[config.mk]
export PLATFORM = asap7
export DESIGN_NAME = ring_rx_decoder_flat
export DESIGN_NICKNAME = d
export VERILOG_FILES = /design/src/rtl/ring_rx_decoder_if.sv /design/src/rtl/ring_rx_decoder.sv /design/src/flat_wrapper.sv
export SDC_FILE = /design/constraint.sdc
export NUM_CORES = 1
export LEC_CHECK = 0
export ABC_CLOCK_PERIOD_IN_PS = 530
export BUFFER_PORTS_ARGS = -buffer_cell BUFx2_ASAP7_75t_R
export CORE_MARGIN = 1.5
export CORE_UTILIZATION = 28
export CORNER = TC
export CTS_CLUSTER_DIAMETER = 30
export DETAILED_ROUTE_END_ITERATION = 8
export HOLD_SLACK_MARGIN = 12.0
export PLACE_DENSITY_LB_ADDON = 0.3
export SYNTH_ARGS = -nofsm -noshare
export SYNTH_HDL_FRONTEND = slang
export SYNTH_SLANG_ARGS = --single-unit
[constraint.sdc]
# times in ps, capacitances in fF
create_clock -name Clk_R -period 530 [get_ports Clk_R]
set_input_delay 106 -clock Clk_R [delete_from_list [all_inputs] [get_ports Clk_R]]
set_output_delay 106 -clock Clk_R [all_outputs]
set_load 2 [all_outputs]
[src/rtl/ring_rx_decoder_if.sv]
// Bundles the serial ring input and the decoded-packet handshake of ring_rx_decoder.
// The master modport is the driving side (ring and control FSM), and the slave modport is the decoder.
interface ring_rx_decoder_if #(
    parameter int PAYLOAD_W = 16
);
    logic                 Rx_In;
    logic                 Rx_Valid;
    logic                 rc_ready;
    logic                 rx_has_data;
    logic [2:0]           data_type;
    logic [3:0]           address;
    logic [PAYLOAD_W-1:0] rx_payload;
    logic                 bad_decode;
    logic                 rx_overrun;
    logic                 rx_abort;

    modport master (
        output Rx_In, Rx_Valid, rc_ready,
        input  rx_has_data, data_type, address, rx_payload,
        input  bad_decode, rx_overrun, rx_abort
    );

    modport slave (
        input  Rx_In, Rx_Valid, rc_ready,
        output rx_has_data, data_type, address, rx_payload,
        output bad_decode, rx_overrun, rx_abort
    );
endinterface

[src/rtl/ring_rx_decoder.sv]
// Token-ring receive deserialiser with parity/stop check and a one-entry holding register.
// Optional macro RX_TIMEOUT_EN enables the inter-strobe timeout that abandons a stalled frame.
module ring_rx_decoder #(
    parameter int PAYLOAD_W   = 16,
    parameter int TIMEOUT_CYC = 64
) (
    input  logic                   Clk_R,
    input  logic                   Rst_n,
    ring_rx_decoder_if.slave       bus
);
    // Bits after the start bit and before the stop bit: type, address, payload, parity.
    localparam int BODY_W = 7 + PAYLOAD_W + 1;
    localparam int CNT_W  = $clog2(PAYLOAD_W + 10);
    localparam logic [CNT_W-1:0] LAST_BIT = CNT_W'(BODY_W - 1);

    typedef enum logic [1:0] {IDLE, SHIFT, STOP} state_t;

    state_t               state_q;
    logic [CNT_W-1:0]     cnt_q;
    logic [BODY_W-1:0]    shift_q;
    logic                 has_q;
    logic [2:0]           type_q;
    logic [3:0]           addr_q;
    logic [PAYLOAD_W-1:0] payload_q;
    logic                 bad_q;
    logic                 overrun_q;

    logic frame_done;
    logic frame_bad;

    assign frame_done = (state_q == STOP) && bus.Rx_Valid;
    // Even parity over body including parity bit means the XOR of the body must be zero.
    assign frame_bad  = (^shift_q) | bus.Rx_In;

`ifdef RX_TIMEOUT_EN
    localparam int TMO_W = $clog2(TIMEOUT_CYC + 1);
    logic [TMO_W-1:0] tmo_q;
    logic             abort_q;
`endif

    always_ff @(posedge Clk_R or negedge Rst_n) begin
        if (!Rst_n) begin
            state_q   <= IDLE;
            cnt_q     <= '0;
            shift_q   <= '0;
            has_q     <= 1'b0;
            type_q    <= '0;
            addr_q    <= '0;
            payload_q <= '0;
            bad_q     <= 1'b0;
            overrun_q <= 1'b0;
`ifdef RX_TIMEOUT_EN
            tmo_q     <= '0;
            abort_q   <= 1'b0;
`endif
        end else begin
            overrun_q <= 1'b0;
`ifdef RX_TIMEOUT_EN
            abort_q   <= 1'b0;
`endif
            case (state_q)
                IDLE: begin
                    if (bus.Rx_Valid && bus.Rx_In) begin
                        state_q <= SHIFT;
                        cnt_q   <= '0;
                    end
                end
                SHIFT: begin
                    if (bus.Rx_Valid) begin
                        shift_q <= {shift_q[BODY_W-2:0], bus.Rx_In};
                        cnt_q   <= cnt_q + 1'b1;
                        if (cnt_q == LAST_BIT) begin
                            state_q <= STOP;
                        end
                    end
                end
                STOP: begin
                    if (bus.Rx_Valid) begin
                        state_q <= IDLE;
                        cnt_q   <= '0;
                    end
                end
                default: state_q <= IDLE;
            endcase

            // A consume on the completion edge frees the slot for the new frame.
            if (frame_done) begin
                if (!has_q || bus.rc_ready) begin
                    has_q     <= 1'b1;
                    type_q    <= shift_q[BODY_W-1 -: 3];
                    addr_q    <= shift_q[BODY_W-4 -: 4];
                    payload_q <= shift_q[PAYLOAD_W:1];
                    bad_q     <= frame_bad;
                end else begin
                    overrun_q <= 1'b1;
                end
            end else if (has_q && bus.rc_ready) begin
                has_q <= 1'b0;
            end

`ifdef RX_TIMEOUT_EN
            if (state_q == IDLE || bus.Rx_Valid) begin
                tmo_q <= '0;
            end else if (tmo_q == TMO_W'(TIMEOUT_CYC - 1)) begin
                state_q <= IDLE;
                cnt_q   <= '0;
                tmo_q   <= '0;
                abort_q <= 1'b1;
            end else begin
                tmo_q <= tmo_q + 1'b1;
            end
`endif
        end
    end

    assign bus.rx_has_data = has_q;
    assign bus.data_type   = type_q;
    assign bus.address     = addr_q;
    assign bus.rx_payload  = payload_q;
    assign bus.bad_decode  = bad_q;
    assign bus.rx_overrun  = overrun_q;
`ifdef RX_TIMEOUT_EN
    assign bus.rx_abort    = abort_q;
`else
    assign bus.rx_abort    = 1'b0;
`endif
endmodule

[src/flat_wrapper.sv]
// flat-port wrapper written by rule: the top's interface ports become plain ports
module ring_rx_decoder_flat 
#(
    parameter int PAYLOAD_W   = 16,
    parameter int TIMEOUT_CYC = 64
)
  (Clk_R, Rst_n, bus_Rx_In, bus_Rx_Valid, bus_rc_ready, bus_rx_has_data, bus_data_type, bus_address, bus_rx_payload, bus_bad_decode, bus_rx_overrun, bus_rx_abort);
  ring_rx_decoder_if #(.PAYLOAD_W(PAYLOAD_W)) bus_i ();
  input  logic Clk_R;
  input  logic Rst_n;
  input wire logic [$bits(bus_i.Rx_In)-1:0] bus_Rx_In;
  input wire logic [$bits(bus_i.Rx_Valid)-1:0] bus_Rx_Valid;
  input wire logic [$bits(bus_i.rc_ready)-1:0] bus_rc_ready;
  output wire logic [$bits(bus_i.rx_has_data)-1:0] bus_rx_has_data;
  output wire logic [$bits(bus_i.data_type)-1:0] bus_data_type;
  output wire logic [$bits(bus_i.address)-1:0] bus_address;
  output wire logic [$bits(bus_i.rx_payload)-1:0] bus_rx_payload;
  output wire logic [$bits(bus_i.bad_decode)-1:0] bus_bad_decode;
  output wire logic [$bits(bus_i.rx_overrun)-1:0] bus_rx_overrun;
  output wire logic [$bits(bus_i.rx_abort)-1:0] bus_rx_abort;
  assign bus_i.Rx_In = bus_Rx_In;
  assign bus_i.Rx_Valid = bus_Rx_Valid;
  assign bus_i.rc_ready = bus_rc_ready;
  assign bus_rx_has_data = bus_i.rx_has_data;
  assign bus_data_type = bus_i.data_type;
  assign bus_address = bus_i.address;
  assign bus_rx_payload = bus_i.rx_payload;
  assign bus_bad_decode = bus_i.bad_decode;
  assign bus_rx_overrun = bus_i.rx_overrun;
  assign bus_rx_abort = bus_i.rx_abort;
  ring_rx_decoder #(.PAYLOAD_W(PAYLOAD_W), .TIMEOUT_CYC(TIMEOUT_CYC)) u_core (.Clk_R(Clk_R), .Rst_n(Rst_n), .bus(bus_i));
endmodule
==> results by stage, run 1 <==
Status:
- The run finished with clean final reports.

Final layout:
- The library cells used most frequently in the layout, excluding fill and tap cells, are DFFASRHQNx1_ASAP7_75t_R (57), TIEHIx1_ASAP7_75t_R (57), INVx1_ASAP7_75t_R (34).
- The area overhead of the layout relative to synthesis is 19.7%.
- The final core utilization is 34.2%.
- The final layout contains 351 nets.
- The post-route netlist has 32.5% of its cells at a drive strength greater than 1.
- The repair_antennas step left the layout with diodes totalling 0.
- After the flow finishes, the layout carries non-filler instances totaling 439.

Critical path:
- The cell that appears most often on the critical path is OA21x2_ASAP7_75t_R.
- Together, buffers and inverters on the worst path number 1.
- The nature of the critical path startpoint is a register.
- The endpoint required time on the critical path is 574 ps.
- Walking the worst path, the cells encountered are INVx1, AND3x1, OA21x2, OA21x2.
- The depth of the critical timing path with buffers and inverters included is 4.
- The most critical setup path has its startpoint at u_core.state_q[1].
- The top fanout value on the critical path is 46.
- For flop-to-flop paths, the worst setup slack is 208 ps.
- The kind of cell with the highest combined delay along the critical path is compound AO/OA/AOI/OAI gates.
- On the worst path, the slowest cell contributes a delay of 100 ps.
- Measured in cells, the most critical reg-to-reg path has a length of 4.
- The terminus of the critical flop-to-flop path is u_core.bus.rx_payload[12].
- The largest individual stage delay along the critical path comes from the cell OA21x2_ASAP7_75t_R.
- STA classifies the critical path endpoint as a register.
- The most critical setup path has its endpoint at u_core.bus.rx_payload[12].
- Data on the critical path arrives at its endpoint at 366 ps.
- The launching point of the worst reg2reg path is u_core.state_q[1].
- The critical path in this run is classified as reg2reg.

Detailed routing:
- The pre-antenna-repair detailed-routing pass consisted of 2 iterations.
- The routed wirelength normalized by instance count is 1.49 um.
- In the routed layout, each cell is associated on average with a via count of 5.41.
- Summed over all layers, the routed wires come to 655 um.
- In this run the remaining antenna-violating nets after routing total 0.
- The count of vias placed by the detailed router is 2,374.
- After the first detailed-routing iteration, the DRC count stood at 39.
- After detailed routing, the number of remaining DRC violations is 0.

Global route:
- The first global-routing pass estimated 1140 um of wire.
- Global routing consumed, over all layers together, 3.94% of the routing resources.
- Global routing finished with a remaining overflow of 0.
- The via count of the first global-routing pass is 2,289.
- The maximum number of pins on one net before global-route repair is 47.

Floorplanning:
- The cell row count is 44.
- The area enclosed by the die boundary is 227 um2.
- The initial utilization of the core area, before any placement, comes to 28.6%.
- The number of top-level design ports is 32.
- The horizontal die dimension is 15.1 um.
- The region available for standard cell placement spans 143 um2.
- The die span in y is 15.1 um.

Run:
- Max-cap violations in this run came to 0.

CTS:
- The number of levels the H-tree was split into is 3.
- The number of clock sinks seen by CTS is 57.
- Clock latency on the worst-skew pair, taken at its later pin, is 62 ps.
- The TritonCTS buffer count is 9.
- After clock tree synthesis, the clock-pin slew on the worst setup and hold paths is 20 ps.
- In this run the deepest clock path goes through 2 buffers.
- Gates resized during post-CTS repair numbered 0.
- The post-CTS setup repair buffer count is 0.
- Clock tree synthesis selected as its root buffer the cell BUFx4_ASAP7_75t_R.
- After clock tree synthesis, the flow added hold-fix buffers numbering 0.
- The TritonCTS clock tree is done.

Logic synthesis:
- The library cell occupying the most area in the post-synthesis netlist is DFFASRHQNx1_ASAP7_75t_R.
- Summing every instance area after synthesis gives 40.9 um2.
- Ranked by total cell area, the synthesized netlist is headed by DFFASRHQNx1_ASAP7_75t_R (53%), OA21x2_ASAP7_75t_R (7.0%), AOI21x1_ASAP7_75t_R (6.6%).
- By area, the combinational part of the netlist is dominated by compound AO/OA/AOI/OAI gates.
- The synthesized netlist devotes 9.46% of its cell area to XOR and XNOR gates.
- The adder-cell share of the synthesized area is 0%.
- The warning count from the yosys run is 1.
- The synthesized netlist devotes 14.9% of its cell area to simple gates.
- The average instance in the mapped netlist occupies 0.158 um2.
- The post-synthesis compound-gate area fraction is 16.2%.
- The number of different library cells used by synthesis comes to 26.
- The share of synthesized registers carrying an async set or reset is 100%.
- The dominant synthesized flop cell is DFFASRHQNx1_ASAP7_75t_R.
- The flip-flop and latch count after synthesis is 57.
- The share of the Yosys chip area taken by registers is 52.9%.
- After synthesis, the largest area contributor takes up 52.9% of total cell area.
- The gate count of the mapped netlist is 259.

STA:
- Hold is met by 58.0 ps.
- The worst-margin pin slew is 206 ps.
- The number of hold-slack violations in the final timing report is 0.
- The max-slew violation count is 0.
- The final setup violation count is 0.
- Setup repair after global routing left no endpoint under its margin.
- For this run, the top clock speed supported by timing is 3.10 GHz.
- The total negative setup slack is 0 ps.
- The smallest clock period supported by the final layout is computed as 322 ps.
- Clock skew on the completed layout was measured at 4.46 ps.
- The worst max-slew margin expressed relative to the limit is 35.8%.
- The final cycle utilization of the critical path is 60.8%.

Placed design:
- Summed over all nets, the half-perimeter wirelength after detailed placement is 459 um.
- The post-placement cell count is 423.
- The number of buffers inserted by port buffering is 30.
- The weighted congestion reported at the end of routability-driven placement is 0.507.

Power:
- In this run the power density over the cells is 12,000 nW/um2.
- The internal power is 373 uW.
- The clock power share is 17.2%.
- In this run the static leakage power is 0.0320 uW.
- In this run the power spent charging and discharging nets is 216 uW.
- The peak ir drop on the vdd network is 4.15 mV.
- Combinational logic burns 45.6% of the power.
- The fraction of power spent switching nets is 36.7%.
- Sequential cells burn 37.2% of the power.

Hold path:
- The min-delay analysis places its worst path in the category reg2reg.
[cell usage after synthesis (2+ instances only)]
library cell             count
AND3x1_ASAP7_75t_R           5
NAND2x1_ASAP7_75t_R         25
AOI21x1_ASAP7_75t_R         23
INVx1_ASAP7_75t_R           34
XNOR2x1_ASAP7_75t_R         11
AND2x2_ASAP7_75t_R          25
OR2x2_ASAP7_75t_R            2
NOR2x1_ASAP7_75t_R           4
DFFASRHQNx1_ASAP7_75t_R     57
BUFx2_ASAP7_75t_R            6
XNOR2x2_ASAP7_75t_R         10
BUFx3_ASAP7_75t_R            3
OA21x2_ASAP7_75t_R          28
OR3x1_ASAP7_75t_R            6
AO21x1_ASAP7_75t_R           8
BUFx6f_ASAP7_75t_R           2
[logic make-up (layout without fill, tap and decap cells)]
family / Yosys count / count (layout)
buffers and inverters: 46 / 82
xor gates and xnor gates: 23 / 23
and+or+nand+nor: 69 / 69
DFF: 57 / 57
AOI/OAI and AO/OA: 62 / 62
other: 2 / 58
[routing by layer]
layer,wire length [um],track usage (%),part of all wire [%],vias up
M1,-,-,-,914
M2,262,8.51,40,1352
M3,316,7.37,48,87
M4,59,2.15,9.0,21
M5,16,1.29,2.4,0
M6,0,0,0,0
M7,0,0,0,-
[worst min-delay path by stage]
| stage | startpoint | end | slack [ps] | cells after the start |
|---|---|---|---|---|
| detailed placement | u_core.bus.bad_decode | u_core.bus.bad_decode | 58 | 1 |
| CTS | u_core.bus.bad_decode | u_core.bus.bad_decode | 58 | 1 |
| floorplan | u_core.bus.bad_decode | u_core.bus.bad_decode | 55 | 1 |
| global placement | u_core.bus.bad_decode | u_core.bus.bad_decode | 57 | 1 |
| finish | u_core.bus.bad_decode | u_core.bus.bad_decode | 58 | 1 |
| global route | u_core.bus.bad_decode | u_core.bus.bad_decode | 61 | 1 |
[power by group through the flow]
stage	Clock [uW]	Sequential (uW)	Combinational, uW
6_report	101	219	269
5_1_grt	108	224	285
2_1_floorplan	0	216	242
3_5_place_dp	0	223	272
3_3_place_gp	0	223	272
4_1_cts	103	220	273
[state kept, by name, summed over array words and instances, names as in the netlist]
register                flops
u_core.bus.address          4
u_core.bus.bad_decode       1
u_core.bus.data_type        3
u_core.bus.rx_has_data      1
u_core.bus.rx_overrun       1
u_core.bus.rx_payload      16
u_core.cnt_q                5
u_core.shift_q             24
u_core.state_q              2
[metrics by stage]
step                instance area [um2]  total power (uW)  setup WS, ps
global placement                   47.1               495           187
global route                       48.9               617           193
finish                             48.9               589           208
CTS                                48.9               597           209
detailed placement                 47.1               495           184
floorplan                          43.3               458           276
[layout make-up]
| type | count | area, um2 |
|---|---|---|
| timing repair buffer | 32 | 2.36 |
| sequential | 57 | 21.6 |
| tap | 88 | 2.57 |
| multi-input combinational | 154 | 16.6 |
| fill | 694 | 94.2 |
| inverter | 34 | 1.49 |
| clock buffer | 12 | 1.47 |
| clock inverter | 4 | 0.292 |
| tie | 58 | 2.54 |
No activity file was read; power rests on OpenSTA's default activity.
==> run 2: changes to the inputs <==
- ABC_CLOCK_PERIOD_IN_PS: 530 -> 265
- clock period: 530 -> 265 ps (I/O delays scaled with it)
==> run 2 against run 1 <==
Effect of this change:
- die area unchanged
- sequential power up 80%
- worst hold slack worse by 39 ps
- final cell count up 7.1%
- clock power up 120%
- sequential cell count unchanged
- global-route usage up 0.27 points
- total power up 110%
- via count up 6.0%
- critical endpoint is now u_core.bus.bad_decode
- largest cell class unchanged
==> results by stage, run 2 (same netlist as run 1, synthesis figures left out) <==
Final layout:
- More flip-flops sit in one register than any other, and that register is u_core.shift_q.
- The final cell area excluding filler cells is 52.0 um2 (+6.4%).
- The number of fill cells in the layout is 683 (-1.6%).
- The non-filler instance count after layout is 470 (+7.1%).
- The number of nets in the final layout is 382 (+8.8%).
- From synthesis to final layout, the design area changed by 27.3%.
- The share of cells above drive strength 1 is 38.0% (+5.5 points).
- The flip-flop count of the largest register after layout came to 24 (unchanged).
- The number of diodes came to 0 (unchanged).
- In the layout the commonest cells are DFFASRHQNx1_ASAP7_75t_R (57), TIEHIx1_ASAP7_75t_R (57), INVx1_ASAP7_75t_R (34).

STA:
- Setup repair after global routing left no endpoint under its margin.
- The worst clock skew on the final layout came to 3.39 ps (-1.07 ps).
- The final critical path time including I/O delays and setup is 241 ps (-81.7 ps).
- The number of hold-slack violations in the final timing report is 0 (unchanged).
- The smallest setup slack after layout is 24.4 ps (-183 ps).
- The worst max-slew margin expressed relative to the limit is 52.5% (+17 points).
- The max-slew violation count was 0 (unchanged).
- The fmax is 4.16 GHz (+34%).
- The final setup violation count is 0 (unchanged).
- The final cycle utilization of the critical path is 90.8% (+30 points).
- The worst-margin pin slew was 152 ps (-53.7 ps).
- The total negative setup slack is 0 ps (unchanged).

Detailed routing:
- The number of optimization iterations in the first detailed-route pass came to 2 (unchanged).
- The DRC violation count after routing is 0 (unchanged).
- The remaining antenna violation count after routing is 0 (unchanged).
- The via-per-instance ratio is 5.35 (-1.0%).
- The count of vias placed by the detailed router is 2,516 (+6.0%).
- The routed wirelength normalized by instance count is 1.51 um (+1.1%).
- The total wire length after detailed routing is 709 um (+8.2%).
- The number of design-rule violations left by the first detailed-router iteration came to 30 (-23%).

Critical path:
- The worst setup path is of the reg2reg kind.
- The top fanout value on the critical path is 2 (-96%).
- STA classifies the critical path endpoint as a register.
- The worst path arrival time is 283 ps (-84 ps).
- The endpoint required time on the critical path is 307 ps (-267 ps).
- STA classifies the critical path startpoint as a register.

Floorplanning:
- The die span in y is 15.1 um (unchanged).
- The number of top-level design ports came to 32 (unchanged).
- The horizontal die dimension is 15.1 um (unchanged).
- The initial core utilization came to 28.6% (unchanged).
- The core region area is 143 um2 (unchanged).
- The cell row count was 44 (unchanged).
- The area enclosed by the die boundary is 227 um2 (unchanged).

CTS:
- The number of clock sinks seen by CTS is 57 (unchanged).
- The clock transition at the registers of the reported paths was 19 ps (about the same).
- The post-cts repair resize count was 0 (unchanged).
- The number of levels the H-tree was split into is 3 (unchanged).
- The TritonCTS buffer count is 9 (unchanged).
- The clock tree root buffer cell is BUFx4_ASAP7_75t_R.
- The clock insertion delay at the later pin of the skew report is 62 ps (about the same).
- The maximum buffer depth of the clock tree is 2 (unchanged).
- TritonCTS built the clock tree.

Global route:
- The wire length of the first global-routing pass came to 1190 um (+4.6%).
- The via count of the first global-routing pass is 2,362 (+3.2%).
- The maximum number of pins on one net before global-route repair was 58 (+23%).
- The overall fraction of global-route tracks in use is 4.21% (+0.27 points).
- The remaining global-route overflow is 0 (unchanged).

Placed design:
- The worst slack at placement is 22.2 ps (-162 ps).
- The post-placement cell area is 50.0 um2 (+6.1%).
- The final HPWL from detailed placement was 509 um (+11%).
- The weighted congestion reported at the end of routability-driven placement was 0.491 (-3.3%).
- The number of buffers inserted by port buffering was 30 (unchanged).
- The post-placement cell count came to 453 (+7.1%).

Power:
- The clock power share came to 17.4% (+0.2 points).
- The combinational group share of total power is 51.4% (+5.8 points).
- The net switching power of the design was 438 uW (+100%).
- The peak ir drop on the vdd network is 7.08 mV (+71%).
- The fraction of power spent switching nets was 34.6% (-2.1 points).
- The power density over the cells is 24,300 nW/um2 (+100%).
- The fraction of power consumed by sequential logic is 31.2% (-6.0 points).
- The cell leakage power came to 0.0375 uW (+17%).
- The internal power is 827 uW (+120%).

Hold path:
- The worst hold-check path type is in2async.

Status:
- The run finished with clean final reports.

Run:
- The number of violations of the max-capacitance limit is 0 (unchanged).
-- run 2: final timing paths --
kind / from / to / slack, ps / cells past startpoint
max in group asynchronous: Rst_n / u_core.cnt_q[3] / 192 / 3
worst min-delay path: Rst_n / u_core.bus.address[2] / 19 / 3
min in group Clk_R: bus_Rx_In / u_core.shift_q[0] / 20 / 2
worst max-delay path: u_core.shift_q[4] / u_core.bus.bad_decode / 24 / 6
worst min register to register: u_core.bus.bad_decode / u_core.bus.bad_decode / 64 / 1
worst max register to register: u_core.shift_q[4] / u_core.bus.bad_decode / 24 / 6
-- run 2: final cells by class --
cell class / instances / area [um2] / share of cell area (%)
Clock buffer: 15 / 1.87 / 3.59
Clock inverter: 1 / 0.0729 / 0.140
Inverter: 34 / 1.49 / 2.86
Multi-Input combinational cell: 154 / 16.6 / 31.9
Sequential cell: 57 / 21.6 / 41.6
Tap cell: 88 / 2.57 / 4.94
Tie cell: 58 / 2.54 / 4.88
Timing Repair Buffer: 63 / 5.29 / 10.2
-- run 2: worst max-delay path, stage by stage (launching register included) --
cell and delay, ps:
DFFASRHQNx1_ASAP7_75t_R 66, XNOR2x1_ASAP7_75t_R 28, XNOR2x2_ASAP7_75t_R 40, XNOR2x1_ASAP7_75t_R 23, XNOR2x1_ASAP7_75t_R 24, XNOR2x1_ASAP7_75t_R 24
AOI22x1_ASAP7_75t_R 15
-- run 2: per-stage QoR --
step                      total power, uW  utilization [%]  hold slack (ps)
after CTS                            1280             36.3             13.2
after detailed placement             1050             34.9             63.7
after global routing                 1320             36.3             14.1
after floorplan                       917                -             31.8
after global placement               1050             34.9             64.9
final                                1270             36.3             19.4
-- run 2: routing by layer --
| layer | vias up | share of wire [%] | wire length (um) | global-route usage [%] |
|---|---|---|---|---|
| M1 | 975 | - | - | - |
| M2 | 1441 | 43 | 302 | 9.35 |
| M3 | 79 | 48 | 341 | 7.54 |
| M4 | 21 | 6.9 | 49 | 2.63 |
| M5 | 0 | 2.3 | 16 | 1.20 |
| M6 | 0 | 0 | 0 | 0 |
| M7 | - | 0 | 0 | 0 |
-- run 2: timing repair --
| item | in CTS | in global routing |
|---|---|---|
| setup buffers | 0 | 0 |
| hold endpoints to repair | 0 | 11 |
| hold buffers | 0 | 1 |
-- run 2: power groups by stage --
| stage | clock network, uW | logic [uW] | registers (uW) |
|---|---|---|---|
| 2_1_floorplan | 0 | 484 | 433 |
| 3_3_place_gp | 0 | 647 | 401 |
| 3_5_place_dp | 0 | 651 | 402 |
| 4_1_cts | 225 | 655 | 396 |
| 5_1_grt | 235 | 683 | 401 |
| 6_report | 220 | 651 | 394 |
==> run 3: changes to the inputs <==
- ABC_AREA: default -> 1
==> run 3 against run 2 <==
Effect of this change:
- utilization down 1.3 points
- sequential cell count unchanged
- critical path depth down 1
- maximum frequency down 4.7%
==> results by stage, run 3 <==
Status:
- The flow ran to the end, and the final reports show no timing, DRC or antenna violations.

Final layout:
- The flip-flop count of the largest register after layout is 24 (unchanged).
- Relative to the synthesized area, the layout overhead comes to 23.1%.
- Leaving out fill and tap cells, the most frequent cell in the layout is INVx1_ASAP7_75t_R.
- The non-filler instance count after layout came to 468 (-0.43%).
- Leaving out fill and tap cells, the most frequent cells in the layout are INVx1_ASAP7_75t_R (59), DFFASRHQNx1_ASAP7_75t_R (57), TIEHIx1_ASAP7_75t_R (57).
- u_core.shift_q holds more flip-flops than any other register.
- The number of nets in the final layout is 380 (-0.52%).
- The number of diodes is 0 (unchanged).
- The share of cells above drive strength 1 was 21.6% (-16 points).

Power:
- The peak ir drop on the vdd network is 5.58 mV (-21%).
- The power density over the cells was 23,400 nW/um2 (-3.9%).
- The cell leakage power was 0.0354 uW (-5.7%).

Run:
- The number of violations of the max-capacitance limit is 0 (unchanged).

CTS:
- The post-CTS setup repair buffer count is 0 (unchanged).
- The number of levels the H-tree was split into is 3 (unchanged).
- The TritonCTS clock tree is done.
- The maximum buffer depth of the clock tree is 2 (unchanged).
- The clock tree root buffer cell is BUFx4_ASAP7_75t_R.
- The number of clock sinks seen by CTS is 57 (unchanged).
- The clock insertion delay at the later pin of the skew report is 62 ps (about the same).
- The clock transition at the registers of the reported paths is 20 ps (about the same).
- The TritonCTS buffer count was 9 (unchanged).

STA:
- The worst max-slew margin expressed relative to the limit came to 71.3% (+19 points).
- The worst-margin pin slew is 91.7 ps (-60.2 ps).
- The final cycle utilization of the critical path is 95.3% (+4.5 points).
- The total negative setup slack was 0 ps (unchanged).
- Setup repair after global routing left no endpoint under its margin.
- The fmax is 3.96 GHz (-4.7%).
- The final setup violation count is 0 (unchanged).
- The final critical path time including I/O delays and setup was 253 ps (+11.9 ps).
- The max-slew violation count came to 0 (unchanged).
- The smallest setup slack after layout is 12.4 ps (-11.9 ps).
- The worst clock skew on the final layout was 4.34 ps (+0.948 ps).
- The number of hold-slack violations in the final timing report is 0 (unchanged).

Critical path:
- The worst stage delay on the critical path came to 69 ps (+3 ps).
- In this run the critical register-to-register path is launched from u_core.state_q[1].
- The signal on the critical path passes through INVx2, AND3x1, OA21x2, BUFx6f, OA21x2.
- The worst path arrival time was 296 ps (+13 ps).
- Tracing the worst setup path back leads to its startpoint at u_core.state_q[1].
- The endpoint required time on the critical path is 309 ps (about the same).
- The top fanout value on the critical path came to 22 (+20).
- The type of destination of the critical path is a register.
- The critical path in this run is classified as reg2reg.
- Among all stages on the critical path, the largest delay is contributed by DFFASRHQNx1_ASAP7_75t_R.
- The worst setup path is launched from a register.
- The most numerous cell type found on the critical path is OA21x2_ASAP7_75t_R.

Hold path:
- The worst hold path begins at bus_rc_ready.
- The worst hold-check path type is in2reg.

Placed design:
- The worst slack at placement is 17.4 ps (-4.75 ps).
- The post-placement cell count came to 451 (-0.44%).
- The final HPWL from detailed placement was 448 um (-12%).
- The number of buffers inserted by port buffering is 30 (unchanged).
- The weighted congestion reported at the end of routability-driven placement came to 0.493 (+0.47%).

Global route:
- The remaining global-route overflow is 0 (unchanged).
- The maximum number of pins on one net before global-route repair was 58 (unchanged).
- The overall fraction of global-route tracks in use is 3.65% (-0.55 points).
- The via count of the first global-routing pass is 2,244 (-5.0%).
- The wire length of the first global-routing pass is 1060 um (-11%).

Floorplanning:
- The die span in y came to 15.0 um (-0.29%).
- The cell row count is 44 (unchanged).
- The area enclosed by the die boundary was 226 um2 (-0.58%).
- The horizontal die dimension was 15.0 um (-0.29%).
- The initial core utilization was 28.5% (-0.076 points).
- The core region area is 142 um2 (-0.45%).
- The number of top-level design ports is 32 (unchanged).

Detailed routing:
- The routed length on M4 came to 36 um (-27%).
- The M3 routed wirelength is 301 um (-12%).
- The total wire length after detailed routing was 633 um (-11%).
- The remaining antenna violation count after routing is 0 (unchanged).
- The number of optimization iterations in the first detailed-route pass is 3 (+1).
- The count of vias placed by the detailed router came to 2,382 (-5.3%).
- The routed wirelength normalized by instance count is 1.35 um (-10%).
- The number of design-rule violations left by the first detailed-router iteration is 49 (+63%).
- The M2 layer wirelength in the final routing is 272 um (-9.9%).
- The DRC violation count after routing came to 0 (unchanged).
- The via-per-instance ratio was 5.09 (-4.9%).

Logic synthesis:
- In the post-synthesis netlist, the cell with the most instances is INVx1_ASAP7_75t_R.
- The summed instance area of the synthesized netlist was 40.6 um2 (-0.71%).
- The commonest cells after synthesis are INVx1_ASAP7_75t_R (59), DFFASRHQNx1_ASAP7_75t_R (57), AO21x1_ASAP7_75t_R (46), NOR2x1_ASAP7_75t_R (46), XOR2x2_ASAP7_75t_R (12).
- The count of cell types in the netlist is 23 (-12%).
- The post-synthesis compound-gate area fraction is 14.2% (-2.0 points).
- The flip-flop and latch count after synthesis is 57 (unchanged).
- In the synthesized netlist the dominant register cell turns out to be DFFASRHQNx1_ASAP7_75t_R.
- By area, the combinational part of the netlist is dominated by compound AO/OA/AOI/OAI gates.
- The gate count of the mapped netlist is 281 (+8.5%).
- The synthesized area per cell was 0.144 um2 (-8.5%).
- The adder-cell share of the synthesized area was 0% (unchanged).
- The share of synthesized registers carrying an async set or reset is 100% (unchanged).
- The library cell occupying the most area in the post-synthesis netlist is DFFASRHQNx1_ASAP7_75t_R.
- The fraction of the yosys area taken by sequential cells came to 53.3% (+0.38 points).
- The basic-gate share of the synthesized area counting and, or, nand and nor cells is 14.0% (-0.86 points).
- The xor-xnor portion of the synthesized cell area is 9.42% (-0.040 points).
- By area the synthesized netlist is led by DFFASRHQNx1_ASAP7_75t_R (53%), AO21x1_ASAP7_75t_R (9.9%), NOR2x1_ASAP7_75t_R (9.9%).
- The warning count from the yosys run came to 1 (unchanged).
- The proportion of netlist area held by the largest area contributor is 53.3% (+0.38 points).
## run 3: cell type report
| type | count | area [um2] |
|---|---|---|
| Multi-Input combinational cell | 150 | 15.3 |
| Clock inverter | 2 | 0.160 |
| Tie cell | 58 | 2.54 |
| Inverter | 60 | 2.64 |
| Timing Repair Buffer | 39 | 3.25 |
| Clock buffer | 14 | 1.91 |
| Fill cell | 709 | 92.5 |
| Tap cell | 88 | 2.57 |
| Sequential cell | 57 | 21.6 |
## run 3: metal layers
metal	GRT usage, %	share of wire, %	vias to the layer above
M2	8.03	43	1322
M3	6.70	48	68
M7	0	0	-
M1	-	-	961
M6	0	0	0
M4	1.73	5.7	31
M5	1.53	3.5	0
## run 3: cell families (layout without fill, tap and decap cells)
| logic type | count (synthesis) | count (layout) |
|---|---|---|
| AO/OA/AOI/OAI | 62 | 62 |
| XOR/XNOR | 23 | 23 |
| buffers and inverters | 72 | 115 |
| flip-flops | 57 | 57 |
| other | 2 | 58 |
| AND/OR/NAND/NOR | 65 | 65 |
## run 3: worst max-delay path: cells and delay by family, from the launching register on
| kind | cells | cell delay, ps |
|---|---|---|
| buf+inv | 2 | 54 |
| compound gates | 2 | 71 |
| flops | 1 | 69 |
| simple gates | 1 | 33 |
## run 3: what timing repair did
| action | 4_1_cts | 5_1_grt |
|---|---|---|
| hold endpoints to repair | 37 | 0 |
| resized for setup | 0 | 0 |
| hold buffers | 1 | 0 |
## run 3: worst paths after layout
kind                                            end  slack (ps)  cells after the start
max reg2reg                   u_core.bus.address[3]          12                      5
min                           u_core.bus.rx_overrun          16                      3
max in group asynchronous   u_core.bus.data_type[2]         214                      3
max                           u_core.bus.address[3]          12                      5
min reg2reg                 u_core.bus.data_type[2]          72                      2
min in group asynchronous  u_core.bus.rx_payload[2]          25                      3
## run 3: power breakdown
group	switching [uW]	internal [uW]	leakage (uW)
clock	95.7	139	0.00272
combinational	256	302	0.0226
sequential	63.6	310	0.0101
## run 3: metrics by stage
step	utilization [%]	hold slack, ps	total power, uW	area, um2
final	35.1	15.8	1170	49.9
after global routing	35.1	12.8	1220	49.9
after CTS	35.1	13.2	1180	49.9
after detailed placement	33.6	72.4	943	47.8
after global placement	33.6	72.4	941	47.8
after floorplan	-	31.8	881	43.0
